<file path="src/rtl/qspi_flash_responder.sv">
// Quad-I/O (0xEB) flash target: decodes command/address/mode/dummy phases and
// streams bytes from a byte-wide backing memory back to the initiator as nibbles.
module qspi_flash_responder #(
    parameter int         ADDR_W       = 24,
    parameter logic [7:0] CMD_QIOR     = 8'hEB,
    parameter int         DUMMY_CYCLES = 4
) (
    input  logic              clk,
    input  logic              rst,
    input  logic              sck_i,
    input  logic              ce_n_i,
    input  logic [3:0]        io_i,
    output logic [3:0]        io_o,
    output logic              io_oe,
    output logic              mem_rd,
    output logic [ADDR_W-1:0] mem_addr,
    input  logic [7:0]        mem_rdata,
    output logic              xip_mode
);

    localparam int BC_W     = 8;
    localparam int ADDR_NIB = ADDR_W / 4;

    typedef enum logic [2:0] {
        S_IDLE,
        S_CMD,
        S_ADDR,
        S_MODE,
        S_DUMMY,
        S_DATA,
        S_IGNORE
    } state_t;

    state_t              r_state;
    state_t              w_state_nxt;
    logic [BC_W-1:0]     r_bc;
    logic                r_ce_q;
    logic [6:0]          r_cmd;
    logic [ADDR_W-5:0]   r_addr;
    logic [1:0]          r_mode;
    logic [7:0]          r_buf;
    logic                r_fetch_q;

    logic                w_bit;
    logic                w_abort;
    logic [7:0]          w_cmd_nxt;
    logic [ADDR_W-1:0]   w_addr_nxt;
    logic [7:0]          w_next_byte;
    logic                w_cmd_last;
    logic                w_addr_last;
    logic                w_mode_last;
    logic                w_dummy_last;

    assign w_bit        = !ce_n_i && sck_i;
    assign w_abort      = ce_n_i && (r_state != S_IDLE);
    assign w_cmd_nxt    = {r_cmd, io_i[0]};
    assign w_addr_nxt   = {r_addr, io_i};
    // A fetch landing this very cycle is newer than the buffer contents.
    assign w_next_byte  = r_fetch_q ? mem_rdata : r_buf;
    assign w_cmd_last   = (r_bc == BC_W'(7));
    assign w_addr_last  = (r_bc == BC_W'(ADDR_NIB - 1));
    assign w_mode_last  = (r_bc == BC_W'(1));
    assign w_dummy_last = (r_bc == BC_W'(DUMMY_CYCLES - 1));

    always_ff @(posedge clk or posedge rst) begin
        if (rst) begin
            r_state <= S_IDLE;
        end else begin
            r_state <= w_state_nxt;
        end
    end

    always_comb begin
        w_state_nxt = r_state;
        if (ce_n_i) begin
            w_state_nxt = S_IDLE;
        end else begin
            case (r_state)
                S_IDLE: begin
                    if (r_ce_q) w_state_nxt = xip_mode ? S_ADDR : S_CMD;
                end
                S_CMD: begin
                    if (w_bit && w_cmd_last)
                        w_state_nxt = (w_cmd_nxt == CMD_QIOR) ? S_ADDR : S_IGNORE;
                end
                S_ADDR: begin
                    if (w_bit && w_addr_last) w_state_nxt = S_MODE;
                end
                S_MODE: begin
                    if (w_bit && w_mode_last) w_state_nxt = S_DUMMY;
                end
                S_DUMMY: begin
                    if (w_bit && w_dummy_last) w_state_nxt = S_DATA;
                end
                S_DATA:   w_state_nxt = S_DATA;
                S_IGNORE: w_state_nxt = S_IGNORE;
                default:  w_state_nxt = S_IDLE;
            endcase
        end
    end

    always_ff @(posedge clk or posedge rst) begin
        if (rst) begin
            r_ce_q    <= 1'b1;
            r_bc      <= '0;
            r_cmd     <= '0;
            r_addr    <= '0;
            r_mode    <= '0;
            r_buf     <= '0;
            r_fetch_q <= 1'b0;
            io_o      <= '0;
            io_oe     <= 1'b0;
            mem_rd    <= 1'b0;
            mem_addr  <= '0;
            xip_mode  <= 1'b0;
        end else begin
            r_ce_q    <= ce_n_i;
            mem_rd    <= 1'b0;
            r_fetch_q <= mem_rd;
            if (r_fetch_q) r_buf <= mem_rdata;

            if (w_state_nxt != r_state) begin
                r_bc <= '0;
            end else if (w_bit) begin
                r_bc <= r_bc + BC_W'(1);
            end

            // Abort takes precedence over a bit-time in the same cycle and drops any in-flight fetch.
            if (w_abort) begin
                io_o      <= '0;
                io_oe     <= 1'b0;
                r_fetch_q <= 1'b0;
            end else if (w_bit) begin
                case (r_state)
                    S_CMD: r_cmd <= w_cmd_nxt[6:0];
                    S_ADDR: begin
                        r_addr <= w_addr_nxt[ADDR_W-5:0];
                        if (w_addr_last) begin
                            mem_rd   <= 1'b1;
                            mem_addr <= w_addr_nxt;
                        end
                    end
                    S_MODE: begin
                        r_mode <= io_i[1:0];
                        if (w_mode_last) xip_mode <= (r_mode == 2'b10);
                    end
                    S_DUMMY: begin
                        if (w_dummy_last) begin
                            io_o  <= w_next_byte[7:4];
                            io_oe <= 1'b1;
                        end
                    end
                    S_DATA: begin
                        if (!r_bc[0]) begin
                            io_o <= w_next_byte[3:0];
                        end else begin
                            mem_addr <= mem_addr + ADDR_W'(1);
                            mem_rd   <= 1'b1;
                        end
                    end
                    default: ;
                endcase
            end else if (r_state == S_DATA && r_fetch_q) begin
                io_o <= mem_rdata[7:4];
            end
        end
    end

endmodule

</file>
<file path="config.mk">
export PLATFORM = ihp-sg13g2
export DESIGN_NAME = qspi_flash_responder
export DESIGN_NICKNAME = d
export VERILOG_FILES = /design/src/rtl/qspi_flash_responder.sv
export SDC_FILE = /design/constraint.sdc
export NUM_CORES = 1
export LEC_CHECK = 0
export BUFFER_PORTS_ARGS = -buffer_cell sg13g2_buf_2
export CAP_MARGIN = 0
export CORE_AREA = 20 20 100 181
export CTS_CLUSTER_SIZE = 7
export DETAILED_ROUTE_END_ITERATION = 6
export DIE_AREA = 0 0 120 201
export PLACE_DENSITY = 0.86
export SKIP_CTS_REPAIR_TIMING = 1
export SYNTH_ARGS = -nofsm -noshare
export SYNTH_HDL_FRONTEND = slang
export SYNTH_SLANG_ARGS = --single-unit
</file>
<file path="constraint.sdc">
create_clock -name clk -period 5.3 [get_ports clk]
set_clock_uncertainty 0.15 [all_clocks]
set_input_delay 1.06 -clock clk [delete_from_list [all_inputs] [get_ports clk]]
set_output_delay 1.06 -clock clk [all_outputs]
set_load 0.005 [all_outputs]
</file>
<file path="ihp-sg13g2_excerpts/config.mk">
# Excerpt of ihp-sg13g2/config.mk
# The design's config.mk overrides what is set with ?=.
export DONT_USE_CELLS += \
sg13g2_lgcp_1 \
sg13g2_sighold \
sg13g2_slgcp_1 \
sg13g2_dfrbp_2
export MIN_ROUTING_LAYER    ?= Metal2
export MAX_ROUTING_LAYER    ?= Metal5
</file>
<file path="ihp-sg13g2_excerpts/tech.lef">
# Excerpt of ihp-sg13g2/lef/sg13g2_tech.lef
LAYER Metal2
  TYPE ROUTING ;
  DIRECTION VERTICAL ;
  PITCH 0.48 ;
  WIDTH 0.20 ;
END Metal2
LAYER Metal3
  TYPE ROUTING ;
  DIRECTION HORIZONTAL ;
  PITCH 0.42 ;
  WIDTH 0.20 ;
END Metal3
LAYER Metal4
  TYPE ROUTING ;
  DIRECTION VERTICAL ;
  PITCH 0.48 ;
  WIDTH 0.20 ;
END Metal4
LAYER Metal5
  TYPE ROUTING ;
  DIRECTION HORIZONTAL ;
  PITCH 0.42 ;
  WIDTH 0.20 ;
END Metal5
# Excerpt of ihp-sg13g2/lef/sg13g2_stdcell.lef
SITE CoreSite
  CLASS CORE ;
  SIZE 0.48 BY 3.78 ;
END CoreSite
</file>
<file path="ihp-sg13g2_excerpts/setRC.tcl">
# Excerpt of ihp-sg13g2/setRC.tcl
# kohm/um and pF/um, for estimates until the routed wires are extracted.
set_layer_rc -layer Metal2 -resistance 2.53519E-03 -capacitance 1.69121E-04
set_layer_rc -layer Metal3 -resistance 1.54329E-03 -capacitance 1.82832E-04
set_layer_rc -layer Metal4 -resistance 6.31424E-04 -capacitance 1.66454E-04
set_layer_rc -layer Metal5 -resistance 6.84051E-04 -capacitance 8.57431E-05
set_wire_rc -signal -resistance 2.07259E-03 -capacitance 1.73072E-04
set_wire_rc -clock -resistance 2.48603E-03 -capacitance 1.44812E-04
</file>
<file path="ihp-sg13g2_excerpts/cells.lib">
/* An excerpt, not the whole library; the values are those that the flow read. It holds, for a
   selection of cell families, the type with the most instances after synthesis of run 1. It also
   covers part of the worst setup path after synthesis of run 1. Some of that path's arcs have their
   delay table, in full. Other cells, attributes and tables are omitted. */
/* ihp-sg13g2/lib/sg13g2_stdcell_typ_1p20V_25C.lib */
library (sg13g2_stdcell_typ_1p20V_25C) {
  delay_model : table_lookup;
  capacitive_load_unit (1,pf);
  leakage_power_unit : "1pW";
  time_unit : "1ns";
  voltage_unit : "1V";
  nom_temperature : 25;
  nom_voltage : 1.2;
  operating_conditions (sg13g2_stdcell_typ_1p20V_25C) {
    process : 1;
    temperature : 25;
    voltage : 1.2;
  }
  lu_table_template (TIMING_DELAY_7x7ds1) {
    variable_1 : input_net_transition;
    variable_2 : total_output_net_capacitance;
  }
  cell (sg13g2_a21oi_1) {
    area : 9.072;
    pin (Y) {
      direction : "output";
      function : "!((A1*A2)+B1)";
      timing () {
        related_pin : "A2";
        timing_sense : negative_unate;
        timing_type : combinational;
        cell_fall (TIMING_DELAY_7x7ds1) {
          index_1 ("0.0186, 0.0966, 0.174, 0.3294, 0.6408, 1.263, 2.5074");
          index_2 ("0.001, 0.0234, 0.039, 0.0648, 0.108, 0.18, 0.3");
          values ( \
            "0.0437264, 0.138243, 0.202253, 0.307777, 0.484323, 0.777835, 1.26719", \
            "0.0725252, 0.175583, 0.240124, 0.345771, 0.522307, 0.816419, 1.30523", \
            "0.0914559, 0.207923, 0.275062, 0.381905, 0.558629, 0.85247, 1.34211", \
            "0.117786, 0.261257, 0.336195, 0.449849, 0.629933, 0.924408, 1.41415", \
            "0.153592, 0.344823, 0.436272, 0.566693, 0.762833, 1.06775, 1.55973", \
            "0.200996, 0.46861, 0.587389, 0.752247, 0.983912, 1.32493, 1.84301", \
            "0.265774, 0.637842, 0.805929, 1.027, 1.32473, 1.73945, 2.33171" \
          );
        }
      }
    }
    pin (A1) {
      direction : "input";
      capacitance : 0.00301392;
    }
    pin (A2) {
      direction : "input";
      capacitance : 0.00304949;
    }
    pin (B1) {
      direction : "input";
      capacitance : 0.00287829;
    }
  }
  cell (sg13g2_buf_2) {
    area : 9.072;
    pin (X) {
      direction : "output";
      function : "A";
      timing () {
        related_pin : "A";
        timing_sense : positive_unate;
        timing_type : combinational;
        cell_fall (TIMING_DELAY_7x7ds1) {
          index_1 ("0.0186, 0.0966, 0.174, 0.3294, 0.6408, 1.263, 2.5074");
          index_2 ("0.001, 0.0468, 0.078, 0.1296, 0.216, 0.36, 0.6");
          values ( \
            "0.0610477, 0.122568, 0.157706, 0.215185, 0.311077, 0.470558, 0.736255", \
            "0.0973287, 0.160149, 0.195372, 0.252816, 0.348678, 0.508213, 0.773823", \
            "0.121182, 0.185907, 0.221283, 0.278717, 0.374545, 0.533945, 0.799671", \
            "0.154834, 0.224317, 0.259635, 0.317004, 0.4127, 0.572011, 0.837483", \
            "0.200369, 0.278554, 0.314848, 0.371552, 0.466412, 0.625818, 0.890958", \
            "0.25536, 0.348347, 0.386094, 0.442896, 0.537948, 0.696205, 0.961124", \
            "0.323575, 0.436744, 0.478766, 0.539276, 0.635419, 0.794093, 1.05872" \
          );
        }
      }
    }
    pin (A) {
      direction : "input";
      capacitance : 0.00261926;
    }
  }
  cell (sg13g2_dfrbpq_1) {
    area : 48.9888;
    cell_leakage_power : 510.516;
    pin (Q) {
      direction : "output";
      function : "IQ";
    }
    pin (CLK) {
      direction : "input";
      capacitance : 0.00276968;
    }
    pin (D) {
      direction : "input";
      capacitance : 0.00141962;
    }
    pin (RESET_B) {
      direction : "input";
      capacitance : 0.00508666;
    }
    ff (IQ,IQN) {
      clear : "RESET_B'";
      clocked_on : "CLK";
      next_state : "D";
    }
  }
  cell (sg13g2_mux2_1) {
    area : 18.144;
    cell_leakage_power : 246.339;
    pin (X) {
      direction : "output";
      function : "(!S*A0)+(S*A1)";
    }
    pin (A0) {
      direction : "input";
      capacitance : 0.00278055;
    }
    pin (A1) {
      direction : "input";
      capacitance : 0.00288461;
    }
    pin (S) {
      direction : "input";
      capacitance : 0.00505031;
    }
  }
  cell (sg13g2_nor4_1) {
    area : 10.8864;
    pin (Y) {
      direction : "output";
      function : "!(A+B+C+D)";
      timing () {
        related_pin : "C";
        timing_sense : negative_unate;
        timing_type : combinational;
        cell_rise (TIMING_DELAY_7x7ds1) {
          index_1 ("0.0186, 0.0966, 0.174, 0.3294, 0.6408, 1.263, 2.5074");
          index_2 ("0.001, 0.0234, 0.039, 0.0648, 0.108, 0.18, 0.3");
          values ( \
            "0.0976314, 0.364548, 0.54786, 0.850522, 1.35733, 2.20188, 3.60953", \
            "0.121566, 0.390387, 0.574334, 0.877756, 1.38513, 2.22972, 3.63807", \
            "0.138547, 0.414868, 0.598958, 0.902999, 1.41077, 2.25563, 3.66303", \
            "0.163263, 0.464243, 0.65016, 0.954189, 1.46602, 2.3075, 3.71508", \
            "0.196513, 0.553397, 0.750414, 1.06015, 1.56927, 2.41505, 3.82401", \
            "0.248166, 0.692321, 0.918785, 1.25439, 1.78005, 2.62844, 4.03674", \
            "0.331906, 0.897811, 1.17703, 1.5711, 2.1554, 3.04668, 4.46944" \
          );
        }
      }
    }
    pin (A) {
      direction : "input";
      capacitance : 0.00298675;
    }
    pin (B) {
      direction : "input";
      capacitance : 0.003003;
    }
    pin (C) {
      direction : "input";
      capacitance : 0.00297233;
    }
    pin (D) {
      direction : "input";
      capacitance : 0.00283259;
    }
  }
  cell (sg13g2_o21ai_1) {
    area : 9.072;
    cell_leakage_power : 126.64;
    pin (Y) {
      direction : "output";
      function : "!((A1+A2)*B1)";
    }
    pin (A1) {
      direction : "input";
      capacitance : 0.00337155;
    }
    pin (A2) {
      direction : "input";
      capacitance : 0.0033406;
    }
    pin (B1) {
      direction : "input";
      capacitance : 0.00320963;
    }
  }
}
</file>
# --- Yosys cells after proc, flatten, opt, wreduce, memory -nomap -nowiden ---
# Cells that the tools add are included.
word_totals:
  register_bits: 81
  latch_bits: 0
  ram_bits: 0
  romBits: 0
  inputBits: 16
  memories: 0
classes:
  n_addsub: 2
  mul: 0
  div: 0
  magnitude_cmp: 0
  eq_ne: 18
  shift: 0
  mux: 31
  bitwise_logic: 1
  reduce_logical: 23
ops:
  columns: ["op", "count"]
  rows:
  - ["$mux 24", 2]
  - ["$pmux 24 s2", 1]
  - ["$add 24x1->24 const B", 1]
  - ["$mux 8", 3]
  - ["$mux 3", 7]
  - ["$pmux 3 s7", 1]
  - ["$mux 4", 5]
  - ["$eq 8x3->1 const B", 2]
  - ["$reduce_and 3->1", 4]
  - ["$reduce_bool 2->1", 5]
  - ["$eq 3x3->1 const B", 3]
  - ["$mux 1", 9]
  - ["$add 8x1->8 const B", 1]
  - ["$eq 8x1->1 const B", 1]
  - ["$eq 8x2->1 const B", 1]
  - ["$eq 8x8->1 const B", 1]
  - ["$ne 4x4->1 const B", 2]
  - ["$pmux 4 s2", 1]
  - ["$reduce_and 4->1", 2]
  - ["$logic_and 1x1->1", 7]
  - ["$eq 3x2->1 const B", 2]
  - ["$reduce_bool 3->1", 2]
  - ["$reduce_and 5->1", 1]
  - ["$ne 2x2->1 const B", 2]
  - ["9 further kinds", 9]

# --- Longest topological paths before layout ---
# Gate-level depths: netlist of run 1.
depth:
  ltp_word: 8
  mapped_depth: 9

# --- Worst setup path before layout of run 1 ---
# OpenSTA, ideal clock, no wires.
synth_path:
  path_kind: "input port to flip-flop"
  startpoint: "input ce_n_i"
  endpoint: "register mem_addr[13]"
  setup_time_ns: 0.122
  t_arrival_ns: 1.906
  required_ns: 5.028
  slack_ns: 3.122
  stages: 7
  cell_sequence: "buf_4 > nand2b_2 > nor4_1 > a21oi_1 > buf_2 > or4_1 > nand4_1"
synth_via:
  elab_chain_cells: 3
  elab_cells_between_ends: 5
synth_lines:
  columns: ["item", "line", "rtl"]
  rows:
  - ["from (decl)", "11", "input logic ce_n_i,"]
  - ["$logic_not 1->1 or $logic_and 1x1->1 (tied branches)", "54, 55", null]
  - ["$logic_and 1x1->1 or $not 1->1 (tied branches)", null, null]
  - ["$reduce_and 5->1 (no line) *", null, null]
  - ["to (signal assigned)", "140", "mem_addr <= w_addr_nxt;"]
  - ["to (signal assigned)", "157", "mem_addr <= mem_addr + ADDR_W'(1);"]
  - ["to (decl)", "16", "output logic [ADDR_W-1:0] mem_addr,"]
# Every way passes the cells marked *; elsewhere a longest branch is shown, timed or not.
# A chain may end at the register's enable or synchronous reset.

# --- Worst setup path in the final report of run 1 ---
layout_path:
  startpoint: "input ce_n_i"
  endpoint: "register mem_addr[20]"
# Same word-level chain as after synthesis.

# --- The excerpt's cells in the synthesized netlist of run 1 ---
synth_cell_usage:
  columns: ["cell", "count", "total_area_um2"]
  rows:
  - ["dfrbpq_1", 81, 3968.1]
  - ["mux2_1", 42, 762.0]
  - ["o21ai_1", 36, 326.6]
  - ["a21oi_1", 25, 226.8]
  - ["nor4_1", 12, 130.6]
  - ["buf_2", 12, 108.9]
  - ["other types (26)", 234, 2238.5]
  - ["all cells", 442, 7761.5]

# --- Cell delays on the worst setup path before layout of run 1 ---
# OpenSTA, ideal clock, no wires.
synth_path_start:
  path_kind: "input port to flip-flop"
  port_arrival_ns: 1.0600
synth_path_arcs:
  columns: ["cell", "pins", "edges", "in_slew_ns", "load_cap_pF", "cell_delay_ns", "out_arrival_ns"]
  rows:
  - ["buf_4", "A -> X", "fall -> fall", 0.0000, 0.0279, 0.0721, 1.1321]
  - ["nand2b_2", "A_N -> Y", "fall -> fall", 0.0354, 0.0138, 0.1214, 1.2536]
  - ["nor4_1", "C -> Y", "fall -> rise", 0.0560, 0.0062, 0.1715, 1.4250]
  - ["a21oi_1", "A2 -> Y", "rise -> fall", 0.1687, 0.0082, 0.1270, 1.5521]
  - ["buf_2", "A -> X", "fall -> fall", 0.0828, 0.0273, 0.1268, 1.6789]
  - ["or4_1", "C -> X", "fall -> fall", 0.0550, 0.0029, 0.1856, 1.8646]
  - ["nand4_1", "B -> Y", "fall -> rise", 0.0422, 0.0014, 0.0412, 1.9057]
synth_path_end:
  t_arrival_ns: 1.9057
  required_ns: 5.0282
  slack_ns: 3.1224

==> key figures, run 1 <==
Route
  – Routed length on Metal2: 8880 µm
  – Remaining routing DRC violations: 0
  – WL Metal3: 5410 µm
  – Initial DRC count: 297
  – First-pass DRT Iterations: 4
  – Vias per cell: 7.39
  – Final WL: 15700 µm
  – Wirelength per Cell: 30.0 µm
  – Routed via count: 3871
  – Antenna Nets Post-Route: 0
  – Metal4 routed WL: 1440 µm

Floorplan
  – Die H: 201 µm
  – # IOs: 47
  – Tap Count: 0
  – Die width: 120 µm
  – Die area: 24100 µm²
  – Core area: 12300 µm²
  – Initial Util: 62.9%
  – Num rows: 41

STA
  – Count of final hold-check violations: 0
  – Slew Viols, Final: 0
  – Count of final setup violators: 0
  – Actual slew at the worst max-slew pin: 0.572 ns
  – Unrepaired setup endpoints after global routing: no
  – FMAX: 0.392 GHz
  – Final hold slack: 0.128 ns
  – Pins over their fanout limit: 1
  – Setup_tns: 0 ns
  – Slew HR: 77.2%
  – Final Cycle Share: 48.1%
  – Post-route worst setup slack: 2.75 ns
  – Tmin final: 2.55 ns

Place
  – Final GP Congestion: 0.504
  – Hpwl dp: 11900 µm
  – IO Port Bufs: 46
  – Pre-CTS setup slack: 2.57 ns
  – Dpl cells: 492
  – DP Area: 8130 µm²

Power and ir drop
  – Overall Power: 1.82 mW
  – Worst IR Drop VDD: 0.00158 V
  – Leakage: 274 nW
  – PwrDens: 203 nW/µm²

Clock tree
  – Clock slew at reported path FFs: 0.03 ns
  – Skew-Pair Late Insertion Delay: 0.29 ns
  – CTS tree: built
  – Max clock buf depth: 2
  – CTS Buf Count: 17
  – H-tree depth: 4
  – CTS root buffer: buf_8
  – Clock sink total: 81

Cells and area
  – Area Growth Syn to Fin: 15.5%
  – Fraction of layout instances using a drive strength above 1: 12.8%
  – Final Net Count: 527
  – Layout Utilization: 72.6%
  – Ant diodes: 0
  – Area occupied by multi-input gates: 3320 µm²
  – Fill cells: 533
  – Layout Cells excl Fill: 524
  – Reg area: 3970 µm²
  – Final Cell Area: 8960 µm²

GRT
  – Largest net degree at the start of global routing: 17
  – Wire length of the first global-routing pass: 24400 µm
  – Antenna violations before repair: 0
  – Vias in the first global route: 3595
  – Global Route Usage Sum: 9.32%
  – Gr ovfl total: 0

Synth
  – Cells after Synth: 442
  – Mapped Avg Cell Area: 17.6 µm²
  – Post-synth top area share: 51.1%
  – Net Count, Synth: 458
  – Leading area contributor after synthesis: dfrbpq_1
  – Post-synthesis sequential area ratio: 51.1%
  – Synth Cell Area: 7760 µm²
  – Synth cell types: 32
  – Yosys reg bits: 81
  – YS warnings: 1
  – Largest cells by area after synthesis: dfrbpq_1 (51%), mux2_1 (9.8%), o21ai_1 (4.2%)

Critical path
  – Crit-path max FO: 8
  – WP data arrival: 2.58 ns
  – Worst EP required: 5.33 ns
  – RR Startpoint: r_state[1]
  – Critical path class: input pin to flop
  – CP endpoint kind: flop
  – Worst Setup SP: ce_n_i
  – Kind of start point of the critical path: input pin

Job
  – Max Cap Viol: 0

Worst hold path
  – Hold crit path type: flop to flop
  – Min-Delay Startpoint: mem_rd

Outcome
  – Violated checks: fanout limit
  – Outcome: complete, but fails checks
## where the power goes
part	internal [mW]	total (mW)	switching (mW)
sequential	0.928	0.977	0.0495
combinational	0.0828	0.178	0.0950
clock	0.460	0.663	0.203
total	1.47	1.82	0.348
## cell families (layout without fill, tap and decap cells)
| family | Yosys count | count (layout) | share of synthesized area (%) |
|---|---|---|---|
| and+or+nand+nor | 163 | 163 | 20.4 |
| AOI/OAI and AO/OA | 87 | 87 | 11.1 |
| xor gates and xnor gates | 8 | 8 | 1.50 |
| DFF | 81 | 81 | 51.1 |
| buffers and inverters | 61 | 143 | 6.10 |
| muxes | 42 | 42 | 9.82 |
## critical path, cell delays in order
cell and delay (ns):
buf_2 0.07, buf_1 0.14, nand3b_1 0.27, nor2_1 0.14, a21oi_1 0.15, inv_2 0.09
buf_1 0.19, buf_1 0.21, nand3b_1 0.14, and4_1 0.12
## per-layer routing
layer	vias to the layer above	GRT usage [%]	part of all wire, %
Metal3	254	10.9	34
Metal5	-	0	0
Metal2	1810	28.3	56
Metal1	1807	-	-
Metal4	0	0.299	9.1
## registers in the layout (all words and copies together), names as in the netlist
name and count:
r_state 3, mem_addr 24, r_fetch_q 1, r_mode 2, r_addr 20, r_ce_q 1
r_cmd 7, xip_mode 1, io_o 4, mem_rd 1, io_oe 1, r_bc 8
r_buf 8
## cell usage in the layout (no fill, tap or decap), drive strengths merged, types with 6 or more instances in the layout
master / synthesis / final
a21o: 12 / 12
a21oi: 25 / 25
a22oi: 13 / 13
and2: 7 / 7
and3: 6 / 6
buf: 36 / 103
dfrbpq: 81 / 81
inv: 25 / 40
mux2: 42 / 42
nand2: 20 / 20
nand2b: 12 / 12
nand3: 24 / 24
nand4: 23 / 23
nor2: 17 / 17
nor3: 20 / 20
nor4: 14 / 14
o21ai: 36 / 36
or2: 6 / 6
## cells in the mapped netlist (all sizes together)
master	n
o21ai	36
inv	25
or2	6
xor2	3
nor2b	3
nand3	24
or3	1
nor2	17
buf	36
dfrbpq	81
mux2	42
a221oi	1
or4	4
nand2	20
and2	7
a22oi	13
nor3	20
and3	6
a21oi	25
nand2b	12
xnor2	5
a21o	12
nand3b	3
and4	3
nand4	23
nor4	14
## cell type report
cell class / count / share of cell area (%)
sequential: 81 / 44.3
multi-input combinational: 300 / 37.0
clock buffer: 17 / 8.36
timing repair buffer: 86 / 7.89
inverter: 25 / 1.54
clock inverter: 15 / 0.911
## final timing paths
check	end	cells after the start	slack (ns)
worst max-delay path	mem_addr[20]	10	2.75
worst min register to register	r_fetch_q	1	0.13
min in group asynchronous	r_addr[5]	2	0.97
worst min-delay path	r_fetch_q	1	0.13
max in group asynchronous	r_buf[2]	6	3.07
worst max register to register	mem_addr[20]	9	3.25
No activity file was read; power rests on OpenSTA's default activity.
==> inputs of run 2 (changes only) <==
--- a/config.mk
+++ b/config.mk
@@ -5,13 +5,14 @@
 export SDC_FILE = /design/constraint.sdc
 export NUM_CORES = 1
 export LEC_CHECK = 0
+export ABC_AREA = 1
 export BUFFER_PORTS_ARGS = -buffer_cell sg13g2_buf_2
 export CAP_MARGIN = 0
 export CORE_AREA = 20 20 100 181
 export CTS_CLUSTER_SIZE = 7
 export DETAILED_ROUTE_END_ITERATION = 6
 export DIE_AREA = 0 0 120 201
-export PLACE_DENSITY = 0.86
+export PLACE_DENSITY = 0.8
 export SKIP_CTS_REPAIR_TIMING = 1
 export SYNTH_ARGS = -nofsm -noshare
 export SYNTH_HDL_FRONTEND = slang
==> constraint.sdc (replaced) <==
create_clock -name clk -period 2.6 [get_ports clk]
set_clock_uncertainty 0.15 [all_clocks]
set_input_delay 0.52 -clock clk [delete_from_list [all_inputs] [get_ports clk]]
set_output_delay 0.52 -clock clk [all_outputs]
set_load 0.005 [all_outputs]
==> run 2 against run 1 <==
Against the previous run:
- the flow still finishes with violations (fanout limit)
- combinational power decreased by 35%
- die area unchanged
- synthesized area decreased by 8.2%
- power rose by 76%
- core utilization shrank 4.0 points
- non-clock buffer count decreased by 5
- synthesized cell count unchanged
- setup slack worse by 2.4 ns
- final area is 5.5% lower
- highest routed layer is now Metal5
==> key figures, run 2 <==
Clock tree
  – Clock slew at reported path FFs: 0.03 ns (about the same)
  – Clock sink total: 81 (unchanged)
  – CTS tree: built
  – H-tree depth: 4 (unchanged)
  – Max clock buf depth: 2 (unchanged)
  – Skew-Pair Late Insertion Delay: 0.30 ns (about the same)
  – CTS Buf Count: 17 (unchanged)
  – CTS root buffer: buf_8

Synth
  – Leading area contributor after synthesis: dfrbpq_1
  – Synth cell types: 26 (-19%)
  – Post-synth top area share: 55.7% (+4.6 points)
  – Most frequent cell after synthesis: dfrbpq_1
  – Compound-Gate Fraction of Synth Area: 14.3% (+3.2 points)
  – Net Count, Synth: 458 (unchanged)
  – Post-synthesis sequential area ratio: 55.7% (+4.6 points)
  – Largest cells by area after synthesis: dfrbpq_1 (56%), o21ai_1 (6.9%), nand2_1 (5.8%)
  – Synth Cell Area: 7120 µm² (-8.2%)
  – Post-synthesis simple-gate area fraction: 16.5% (-3.9 points)
  – Largest family of logic cells by synthesized area: simple AND/OR/NAND/NOR gates
  – Mapped Avg Cell Area: 16.1 µm² (-8.2%)
  – Yosys reg bits: 81 (unchanged)
  – YS warnings: 1 (unchanged)
  – Top post-synthesis cells by count: dfrbpq_1 (81), inv_1 (71), nand2_1 (57)
  – Mux contribution to synthesized area: 3.82% (-6.0 points)
  – XOR/XNOR share of the synthesized area: 2.04% (+0.54 points)
  – Cells after Synth: 442 (unchanged)
  – Dominant synthesized flop cell: dfrbpq_1

Floorplan
  – Initial Util: 57.7% (-5.2 points)
  – Die width: 120 µm (unchanged)
  – Die area: 24100 µm² (unchanged)
  – Num rows: 41 (unchanged)
  – Tap Count: 0 (unchanged)
  – Core area: 12300 µm² (unchanged)
  – # IOs: 47 (unchanged)
  – Die H: 201 µm (unchanged)

Route
  – First-pass DRT Iterations: 4 (unchanged)
  – Remaining routing DRC violations: 0 (unchanged)
  – Initial DRC count: 278 (-6.4%)
  – Final WL: 12900 µm (-18%)
  – Wirelength per Cell: 23.9 µm (-20%)
  – Routed length on Metal2: 7710 µm (-13%)
  – Metal4 routed WL: 681 µm (-53%)
  – Uppermost layer routed: Metal5
  – WL Metal3: 4470 µm (-17%)
  – Antenna Nets Post-Route: 0 (unchanged)
  – Vias per cell: 6.23 (-16%)
  – Routed via count: 3365 (-13%)

STA
  – Slew Viols, Final: 0 (unchanged)
  – Count of final hold-check violations: 0 (unchanged)
  – Tmin final: 2.29 ns
  – Actual slew at the worst max-slew pin: 0.328 ns (-0.244 ns)
  – Count of final setup violators: 0 (unchanged)
  – FMAX: 0.436 GHz
  – Final Cycle Share: 88.2%
  – Pins over their fanout limit: 1 (unchanged)
  – Slew HR: 86.9% (+9.7 points)
  – Setup_tns: 0 ns (unchanged)
  – Unrepaired setup endpoints after global routing: no

Cells and area
  – Commonest non-fill, non-tap cells in the layout: inv_1 (86), dfrbpq_1 (81), nand2_1 (57)
  – Layout Cells excl Fill: 540 (+3.1%)
  – Ant diodes: 0 (unchanged)
  – Most common cell after layout, fill and taps aside: inv_1
  – Final Net Count: 543 (+3.0%)
  – Fill cells: 615 (+15%)
  – Area Growth Syn to Fin: 19.0%
  – Fraction of layout instances using a drive strength above 1: 13.5% (+0.73 points)
  – Max reg flops: 24 (unchanged)
  – Most flops, register: mem_addr
  – Largest registers: mem_addr: 24 flops, r_addr: 20 flops

Critical path
  – Path depth of the worst reg2reg path: 13 (+4)
  – WP data arrival: 2.32 ns (-0.26 ns)
  – Flop2flop setup slack: 0.31 ns (-2.94 ns)
  – Crit-path max FO: 4 (-4)
  – CP Capture Point: mem_addr[23]
  – Kind of start point of the critical path: flop
  – Worst Setup SP: mem_addr[1]
  – Critical path class: flop to flop
  – RR Startpoint: mem_addr[1]
  – CP endpoint kind: flop
  – Reg2reg end: mem_addr[23]
  – Worst EP required: 2.63 ns (-2.70 ns)

Worst hold path
  – Hold crit path type: flop to flop

GRT
  – Largest net degree at the start of global routing: 17 (unchanged)
  – Global Route Usage Sum: 7.76% (-1.6 points)
  – Antenna violations before repair: 0 (unchanged)
  – Wire length of the first global-routing pass: 20100 µm (-18%)
  – Vias in the first global route: 3148 (-12%)
  – Gr ovfl total: 0 (unchanged)

Place
  – IO Port Bufs: 46 (unchanged)
  – Hpwl dp: 10000 µm (-16%)
  – Dpl cells: 508 (+3.3%)
  – Final GP Congestion: 0.482 (-4.3%)

Power and ir drop
  – Leakage: 294 nW (+7.3%)
  – PwrDens: 377 nW/µm² (+86%)
  – Worst IR Drop VDD: 0.00810 V (+410%)

Job
  – Max Cap Viol: 0 (unchanged)

Outcome
  – Violated checks: fanout limit
  – Outcome: complete, but fails checks
run 2: cell types whose count changed after synthesis, sizes merged, moves of 10 or more:
cell / change
inv: +47
nand2: +38
mux2: -27
buf: -21
nor2: +18
o21ai: +18
nand4: -17
a21oi: +14
nand3: -12
nor4: -12
a21o: -11
nand2b: -10
run 2: power by group:
group	switching, mW	internal [mW]
combinational	0.0638	0.0509
clock	0.409	0.937
sequential	0.0222	1.71
total	0.495	2.70
run 2: worst max-delay path: stages (launching register included):
cell      delay (ns)
dfrbpq_1        0.20
nand2_2         0.08
nor3_2          0.09
nand4_1         0.24
nor3_2          0.14
nand4_1         0.31
nor3_2          0.19
nand3_1         0.25
nor3_2          0.19
nand2_1         0.09
nand2_1         0.05
nand3_1         0.08
nand2_1         0.05
nand2_1         0.05
run 2: worst min path at each step:
stage	from	end	slack (ns)	depth (start not counted)
3_3_place_gp	r_mode[0]	r_mode[0]	0.13	2
3_5_place_dp	r_addr[9]	r_addr[9]	0.13	2
5_1_grt	r_addr[19]	r_addr[19]	0.15	2
4_1_cts	r_addr[19]	r_addr[19]	0.14	2
2_1_floorplan	mem_rd	r_fetch_q	0.11	1
6_report	r_addr[13]	r_addr[13]	0.15	2
run 2: metrics by stage:
stage          utilization [%]  total power, mW  cell area [µm²]  setup slack, ns  hold slack [ns]
3_5_place_dp              61.9             1.86             7640            0.272            0.132
3_3_place_gp              61.9             1.86             7640            0.374            0.130
5_1_grt                   68.6             3.27             8480           0.0525            0.155
4_1_cts                   68.6             3.21             8480            0.275            0.141
6_report                  68.6             3.19             8480            0.306            0.147
2_1_floorplan                -             1.82             7120            0.318            0.115
run 2: layout make-up:
type	instances	area, µm²	share of cell area, %
Timing Repair Buffer	81	677	7.99
Multi-Input combinational cell	274	2610	30.7
Inverter	72	394	4.65
Sequential cell	81	3970	46.8
Clock inverter	15	81.6	0.963
Clock buffer	17	749	8.84
run 2: cell families (layout without fill, tap and decap cells):
group | after synthesis | count (layout)
compound gates | 108 | 108
flops | 81 | 81
xor+xnor | 10 | 10
buf+inv | 87 | 185
mux | 15 | 15
simple gates | 141 | 141
run 2: layer usage:
| metal | vias up | global-route usage (%) |
|---|---|---|
| Metal1 | 1713 | - |
| Metal2 | 1540 | 23.7 |
| Metal3 | 109 | 9.24 |
| Metal4 | 3 | 0 |
| Metal5 | - | 0 |
